$ cat src/rtl/mem_arb_if.sv
// Bus bundle between the two requesters, the mem_arb sequencer and the shared memory pins.
interface mem_arb_if;
    logic        m0_req;
    logic        m0_we;
    logic [31:0] m0_addr;
    logic [31:0] m0_wdata;
    logic        m0_gnt;
    logic        m0_ack;
    logic [31:0] m0_rdata;

    logic        m1_req;
    logic        m1_we;
    logic [31:0] m1_addr;
    logic [31:0] m1_wdata;
    logic        m1_gnt;
    logic        m1_ack;
    logic [31:0] m1_rdata;

    logic [31:0] Addr;
    logic [31:0] W_data;
    logic        MemRd;
    logic        MemWr;
    logic [31:0] R_data;
    logic        busy;
    logic        owner;

    // Arbiter side
    modport slave (
        input  m0_req, m0_we, m0_addr, m0_wdata,
        input  m1_req, m1_we, m1_addr, m1_wdata,
        input  R_data,
        output m0_gnt, m0_ack, m0_rdata,
        output m1_gnt, m1_ack, m1_rdata,
        output Addr, W_data, MemRd, MemWr, busy, owner
    );

    // Requester / memory side
    modport master (
        output m0_req, m0_we, m0_addr, m0_wdata,
        output m1_req, m1_we, m1_addr, m1_wdata,
        output R_data,
        input  m0_gnt, m0_ack, m0_rdata,
        input  m1_gnt, m1_ack, m1_rdata,
        input  Addr, W_data, MemRd, MemWr, busy, owner
    );
endinterface

$ cat src/rtl/mem_arb.sv
// Two-port arbiter/sequencer for one shared memory; strobes held MEM_LAT cycles, one-cycle ack.
// Define MEM_ARB_RR_EN for round-robin arbitration; default is fixed priority to port 0.
module mem_arb #(
    parameter int unsigned MEM_LAT = 1
) (
    input  logic      clk,
    input  logic      rst,
    mem_arb_if.slave  bus
);

    if (MEM_LAT < 1 || MEM_LAT > 15) begin : g_lat_check
        $error("mem_arb: MEM_LAT must be in 1..15");
    end

    localparam logic [3:0] CntLoad = 4'(MEM_LAT - 1);

    typedef enum logic [1:0] {StIdle, StAccess, StDone} state_e;

    state_e      state_q;
    logic [31:0] addr_q, wdata_q, rdata0_q, rdata1_q;
    logic [3:0]  cnt_q;
    logic        we_q, owner_q, busy_q, rd_q, wr_q;
    logic        gnt0_q, gnt1_q, ack0_q, ack1_q;
    logic        win_d;

    always_comb begin
`ifdef MEM_ARB_RR_EN
        // On contention the port that did not win last time goes next
        if (bus.m0_req && bus.m1_req) win_d = ~owner_q;
        else                          win_d = bus.m1_req;
`else
        win_d = ~bus.m0_req;
`endif
    end

    always_ff @(posedge clk or posedge rst) begin
        if (rst) begin
            state_q  <= StIdle;
            addr_q   <= '0;
            wdata_q  <= '0;
            rdata0_q <= '0;
            rdata1_q <= '0;
            cnt_q    <= '0;
            we_q     <= 1'b0;
            owner_q  <= 1'b1;
            busy_q   <= 1'b0;
            rd_q     <= 1'b0;
            wr_q     <= 1'b0;
            gnt0_q   <= 1'b0;
            gnt1_q   <= 1'b0;
            ack0_q   <= 1'b0;
            ack1_q   <= 1'b0;
        end else begin
            gnt0_q <= 1'b0;
            gnt1_q <= 1'b0;
            ack0_q <= 1'b0;
            ack1_q <= 1'b0;
            case (state_q)
                StIdle: begin
                    if (bus.m0_req || bus.m1_req) begin
                        state_q <= StAccess;
                        owner_q <= win_d;
                        cnt_q   <= CntLoad;
                        busy_q  <= 1'b1;
                        addr_q  <= win_d ? bus.m1_addr  : bus.m0_addr;
                        wdata_q <= win_d ? bus.m1_wdata : bus.m0_wdata;
                        we_q    <= win_d ? bus.m1_we    : bus.m0_we;
                        rd_q    <= win_d ? ~bus.m1_we   : ~bus.m0_we;
                        wr_q    <= win_d ? bus.m1_we    : bus.m0_we;
                        gnt0_q  <= ~win_d;
                        gnt1_q  <= win_d;
                    end
                end
                StAccess: begin
                    if (cnt_q == 4'd0) begin
                        state_q <= StDone;
                        rd_q    <= 1'b0;
                        wr_q    <= 1'b0;
                        ack0_q  <= ~owner_q;
                        ack1_q  <= owner_q;
                        if (!we_q) begin
                            if (owner_q) rdata1_q <= bus.R_data;
                            else         rdata0_q <= bus.R_data;
                        end
                    end else begin
                        cnt_q <= cnt_q - 4'd1;
                    end
                end
                StDone: begin
                    state_q <= StIdle;
                    busy_q  <= 1'b0;
                end
                default: begin
                    state_q <= StIdle;
                    busy_q  <= 1'b0;
                end
            endcase
        end
    end

    assign bus.Addr     = addr_q;
    assign bus.W_data   = wdata_q;
    assign bus.MemRd    = rd_q;
    assign bus.MemWr    = wr_q;
    assign bus.busy     = busy_q;
    assign bus.owner    = owner_q;
    assign bus.m0_gnt   = gnt0_q;
    assign bus.m1_gnt   = gnt1_q;
    assign bus.m0_ack   = ack0_q;
    assign bus.m1_ack   = ack1_q;
    assign bus.m0_rdata = rdata0_q;
    assign bus.m1_rdata = rdata1_q;

endmodule
$ cat src/flat_wrapper.sv
// flat-port wrapper written by rule: the top's interface ports become plain ports
module mem_arb_flat 
#(
    parameter int unsigned MEM_LAT = 1
)
  (clk, rst, bus_m0_req, bus_m0_we, bus_m0_addr, bus_m0_wdata, bus_m1_req, bus_m1_we, bus_m1_addr, bus_m1_wdata, bus_R_data, bus_m0_gnt, bus_m0_ack, bus_m0_rdata, bus_m1_gnt, bus_m1_ack, bus_m1_rdata, bus_Addr, bus_W_data, bus_MemRd, bus_MemWr, bus_busy, bus_owner);
  mem_arb_if bus_i ();
  input  logic clk;
  input  logic rst;
  input wire logic [$bits(bus_i.m0_req)-1:0] bus_m0_req;
  input wire logic [$bits(bus_i.m0_we)-1:0] bus_m0_we;
  input wire logic [$bits(bus_i.m0_addr)-1:0] bus_m0_addr;
  input wire logic [$bits(bus_i.m0_wdata)-1:0] bus_m0_wdata;
  input wire logic [$bits(bus_i.m1_req)-1:0] bus_m1_req;
  input wire logic [$bits(bus_i.m1_we)-1:0] bus_m1_we;
  input wire logic [$bits(bus_i.m1_addr)-1:0] bus_m1_addr;
  input wire logic [$bits(bus_i.m1_wdata)-1:0] bus_m1_wdata;
  input wire logic [$bits(bus_i.R_data)-1:0] bus_R_data;
  output wire logic [$bits(bus_i.m0_gnt)-1:0] bus_m0_gnt;
  output wire logic [$bits(bus_i.m0_ack)-1:0] bus_m0_ack;
  output wire logic [$bits(bus_i.m0_rdata)-1:0] bus_m0_rdata;
  output wire logic [$bits(bus_i.m1_gnt)-1:0] bus_m1_gnt;
  output wire logic [$bits(bus_i.m1_ack)-1:0] bus_m1_ack;
  output wire logic [$bits(bus_i.m1_rdata)-1:0] bus_m1_rdata;
  output wire logic [$bits(bus_i.Addr)-1:0] bus_Addr;
  output wire logic [$bits(bus_i.W_data)-1:0] bus_W_data;
  output wire logic [$bits(bus_i.MemRd)-1:0] bus_MemRd;
  output wire logic [$bits(bus_i.MemWr)-1:0] bus_MemWr;
  output wire logic [$bits(bus_i.busy)-1:0] bus_busy;
  output wire logic [$bits(bus_i.owner)-1:0] bus_owner;
  assign bus_i.m0_req = bus_m0_req;
  assign bus_i.m0_we = bus_m0_we;
  assign bus_i.m0_addr = bus_m0_addr;
  assign bus_i.m0_wdata = bus_m0_wdata;
  assign bus_i.m1_req = bus_m1_req;
  assign bus_i.m1_we = bus_m1_we;
  assign bus_i.m1_addr = bus_m1_addr;
  assign bus_i.m1_wdata = bus_m1_wdata;
  assign bus_i.R_data = bus_R_data;
  assign bus_m0_gnt = bus_i.m0_gnt;
  assign bus_m0_ack = bus_i.m0_ack;
  assign bus_m0_rdata = bus_i.m0_rdata;
  assign bus_m1_gnt = bus_i.m1_gnt;
  assign bus_m1_ack = bus_i.m1_ack;
  assign bus_m1_rdata = bus_i.m1_rdata;
  assign bus_Addr = bus_i.Addr;
  assign bus_W_data = bus_i.W_data;
  assign bus_MemRd = bus_i.MemRd;
  assign bus_MemWr = bus_i.MemWr;
  assign bus_busy = bus_i.busy;
  assign bus_owner = bus_i.owner;
  mem_arb #(.MEM_LAT(MEM_LAT)) u_core (.clk(clk), .rst(rst), .bus(bus_i));
endmodule
$ cat config.mk
export PLATFORM = ihp-sg13g2
export DESIGN_NAME = mem_arb_flat
export DESIGN_NICKNAME = d
export VERILOG_FILES = /design/src/rtl/mem_arb_if.sv /design/src/rtl/mem_arb.sv /design/src/flat_wrapper.sv
export SDC_FILE = /design/constraint.sdc
export NUM_CORES = 1
export LEC_CHECK = 0
export BUFFER_PORTS_ARGS = -buffer_cell sg13g2_buf_1
export CAP_MARGIN = 40
export CORE_MARGIN = 20
export CORE_UTILIZATION = 44
export CTS_CLUSTER_DIAMETER = 80
export CTS_CLUSTER_SIZE = 8
export DETAILED_ROUTE_END_ITERATION = 6
export HOLD_SLACK_MARGIN = 0.12
export PLACE_DENSITY_LB_ADDON = 0.15
export SLEW_MARGIN = 30
export SYNTH_ARGS = -nofsm -noshare
export SYNTH_HDL_FRONTEND = slang
export SYNTH_SLANG_ARGS = --single-unit
$ cat constraint.sdc
create_clock -name clk -period 2.78 [get_ports clk]
set_input_delay 0.139 -clock clk [delete_from_list [all_inputs] [get_ports clk]]
set_output_delay 0.139 -clock clk [all_outputs]
set_load 0.02 [all_outputs]
==> impl_metrics.env <==
export IMPL_status="finished, violations left"
export IMPL_violations="fanout limit"
export IMPL_gr_total_overflow=0
export IMPL_drv_fanout=1
export IMPL_drv_slew=0
export IMPL_postCtsHoldBufs=163
export IMPL_finalClockSkew_ns=0.008187
export IMPL_grt_pass1_wl_um=50260
export IMPL_crit_type="reg -> reg"
export IMPL_p_leak_nw=659.5
export IMPL_path_clk_slew_ns=0.02
export IMPL_path_buf_inv=5
export IMPL_ir_drop_v=0.005193
export IMPL_cp_top_family="buffers and inverters"
export IMPL_synth_seq_cells=143
export IMPL_synth_top_cell_area_share_pct=60.54
export IMPL_clock_latency_ns=0.37
export IMPL_fill_cells=1076
export IMPL_end_kind="flop"
export IMPL_routed_wl_um=33300
export IMPL_place_congestion=0.6404
export IMPL_htree_levels=5
export IMPL_dieHeight_um=202.2
export IMPL_ys_warn_count=1
export IMPL_cts_sinks=143
export IMPL_port_buffers=301
export IMPL_grt_pass1_vias=6728
export IMPL_yosysTopAreaCell="dfrbpq_1"
export IMPL_final_cell_area_um2=18050
export IMPL_hold_path_class="in -> reg"
export IMPL_vias_per_cell=5.659
export IMPL_num_vias=6202
export IMPL_finalNonFillerCells=1096
export IMPL_cp_slowest_cell="dlygate4sd3_1"
export IMPL_ys_types=23
export IMPL_busiest_layer="Metal2"
export IMPL_drtPass1Iterations=4
export IMPL_cts_resized_gates=0
export IMPL_num_antenna_cells=0
export IMPL_placed_area_um2=13800
export IMPL_whs_ns=0.1465
export IMPL_fin_util_pct=70.27
export IMPL_postCtsSetupBuffers=0
export IMPL_gr_usage_metal3_pct=16.53
export IMPL_syn_area_um2=11570
export IMPL_setup_viol_count_final=0
export IMPL_rr_startpoint="u_core.state_q[1]"
export IMPL_fin_setup_tns_ns=0
export IMPL_arrival_ns=2.11
export IMPL_synthesis_nets=699
export IMPL_synth_area_leaders="dfrbpq_1 (61%), mux2_1 (15%), nand3_1 (12%), o21ai_1 (4.5%), buf_2 (1.6%)"
export IMPL_groute_usage_overall_pct=10.71
export IMPL_die_area_um2=40870
export IMPL_area_growth_pct=55.94
export IMPL_ant_nets=0
export IMPL_clock_fmax_mhz=536.1
export IMPL_max_slew_worst_pin_slew_ns=0.6321
export IMPL_drive_gt1_share_pct=5.474
export IMPL_use_metal2_pct=27.33
export IMPL_use_metal4_pct=0.2367
export IMPL_syn_avg_cell_area_um2=21.71
export IMPL_antenna_found_initial=0
export IMPL_cts_path_max_buffers=3
export IMPL_startpoint="u_core.state_q[1]"
export IMPL_cts_root_buf="buf_8"
export IMPL_fp_row_count=42
export IMPL_drtIter0Drc=300
export IMPL_placed_cells_incl_taps=869
export IMPL_critPathMostFrequentCell="buf_1"
export IMPL_grt_max_degree=17
export IMPL_worstPathRequired_ns=3.02
export IMPL_power_density_nw_per_um2=561.9
export IMPL_yosysSeqAreaShare_pct=60.54
export IMPL_hp_start="bus_m1_we"
export IMPL_critical_path_peak_fanout=7
export IMPL_worstPathCellList="nor2_1 -> buf_1 -> buf_1 -> buf_1 -> buf_1 -> nand3_1 -> nand3_1 -> dlygate4sd3_1"
export IMPL_dp_final_hpwl_um=24430
export IMPL_finalHoldViolations=0
export IMPL_period_share_pct=67.10
export IMPL_post_route_min_period_ns=1.865
export IMPL_final_nets=1249
export IMPL_taps=0
export IMPL_fp_dieW_um=202.2
export IMPL_wl_per_cell_um=30.38
export IMPL_timing_slew_headroom_pct=74.79
export IMPL_initial_core_util_pct=45.06
export IMPL_drcViolationCount=0
export IMPL_syn_inst=533
export IMPL_ios=302
export IMPL_rsz0062_at_grt="false"
export IMPL_maxCapViolations=0
export IMPL_cts_buffers=49
export IMPL_cp_start_kind="flop"
export IMPL_cts_tree="built"
export IMPL_core_um2=25680
export IMPL_max_stage_delay_ns=0.37
==> placed cells by master, fill, tap and decap left out <==
cell type,netlist,layout
o21ai_1,57,57
or3_1,1,1
nor3_1,1,1
nand2b_1,1,1
dfrbpq_1,143,143
mux2_1,97,97
or2_1,5,5
nor4_2,1,1
nor4_1,1,1
inv_2,0,1
buf_1,12,381
nor2b_1,3,3
nor2b_2,1,1
and2_1,4,4
buf_2,21,3
buf_8,8,33
nor2_1,2,2
dlygate4sd3_1,0,163
buf_16,0,16
nor2_2,4,4
nand2b_2,1,1
a21oi_1,4,4
inv_1,5,19
nand4_1,2,2
nand3_1,152,152
==> power breakdown <==
group / switching (mW) / internal [mW]
logic: 1.63 / 1.54
registers: 0.376 / 4.14
clock network: 0.736 / 1.72
==> cells in the mapped netlist <==
master    count
nor2b_2       1
nor3_1        1
nor2b_1       3
nor2_1        2
nand2b_2      1
nor4_2        1
mux2_1       97
buf_8         8
buf_2        21
inv_1         5
nand3_1     152
nor2_2        4
nor4_1        1
buf_1        12
or2_1         5
nand2b_1      1
and2_1        4
dfrbpq_1    143
buf_4         7
o21ai_1      57
or3_1         1
a21oi_1       4
nand4_1       2
==> layer usage <==
| layer | wire length (um) | vias to the layer above | share of wire, % |
|---|---|---|---|
| Metal2 | 18140 | 2897 | 54 |
| Metal4 | 641 | 4 | 1.9 |
| Metal3 | 14510 | 146 | 44 |
| Metal5 | 15 | - | 0.045 |
| Metal1 | - | 3155 | - |
==> layout make-up <==
| type | count | area [um2] | share of cell area [%] |
|---|---|---|---|
| clock inverter | 15 | 81.65 | 0.4524 |
| sequential | 143 | 7005 | 38.82 |
| clock buffer | 49 | 1504 | 8.335 |
| inverter | 5 | 29.03 | 0.1609 |
| multi-input combinational | 337 | 3972 | 22.01 |
| timing repair buffer | 547 | 5454 | 30.22 |
==> path summary, 6_finish.rpt <==
kind,end,slack [ns],depth (start not counted)
min in group asynchronous,u_core.bus.m1_rdata[28],0.44,3
max in group asynchronous,u_core.bus.m1_rdata[5],1.57,6
max reg2reg,u_core.bus.W_data[6],0.91,8
max,u_core.bus.W_data[6],0.91,8
min,u_core.we_q,0.15,3
min reg2reg,u_core.bus.m0_ack,0.29,1
==> state kept, by name, summed over array words and instances, names as in the netlist <==
register and cells:
u_core.bus.Addr 32, u_core.bus.MemRd 1, u_core.bus.MemWr 1, u_core.bus.W_data 32
u_core.bus.busy 1, u_core.bus.m0_ack 1, u_core.bus.m0_gnt 1, u_core.bus.m0_rdata 32
u_core.bus.m1_ack 1, u_core.bus.m1_gnt 1, u_core.bus.m1_rdata 32, u_core.bus.owner 1
u_core.cnt_q 4, u_core.state_q 2, u_core.we_q 1
==> cells by family (layout without fill, tap and decap cells) <==
logic type,after synthesis,count (layout),share of synthesized area (%)
simple gates,179,179,14.33
flops,143,143,60.54
mux,97,97,15.21
compound gates,61,61,4.782
buf+inv,53,616,5.143
==> worst min-delay path: cells and delay by family <==
kind     cells  cell delay [ns]
buf+inv      1             0.05
mux          2             0.26
==> through the flow <==
| stage | setup WS [ns] | total power, mW |
|---|---|---|
| 2_1_floorplan | 1.187 | 6.179 |
| 3_3_place_gp | 1.231 | 7.058 |
| 3_5_place_dp | 1.098 | 7.101 |
| 4_1_cts | 0.9576 | 10.13 |
| 5_1_grt | 0.7724 | 10.58 |
| 6_report | 0.9145 | 10.14 |
(Power assumes the default switching activity.)
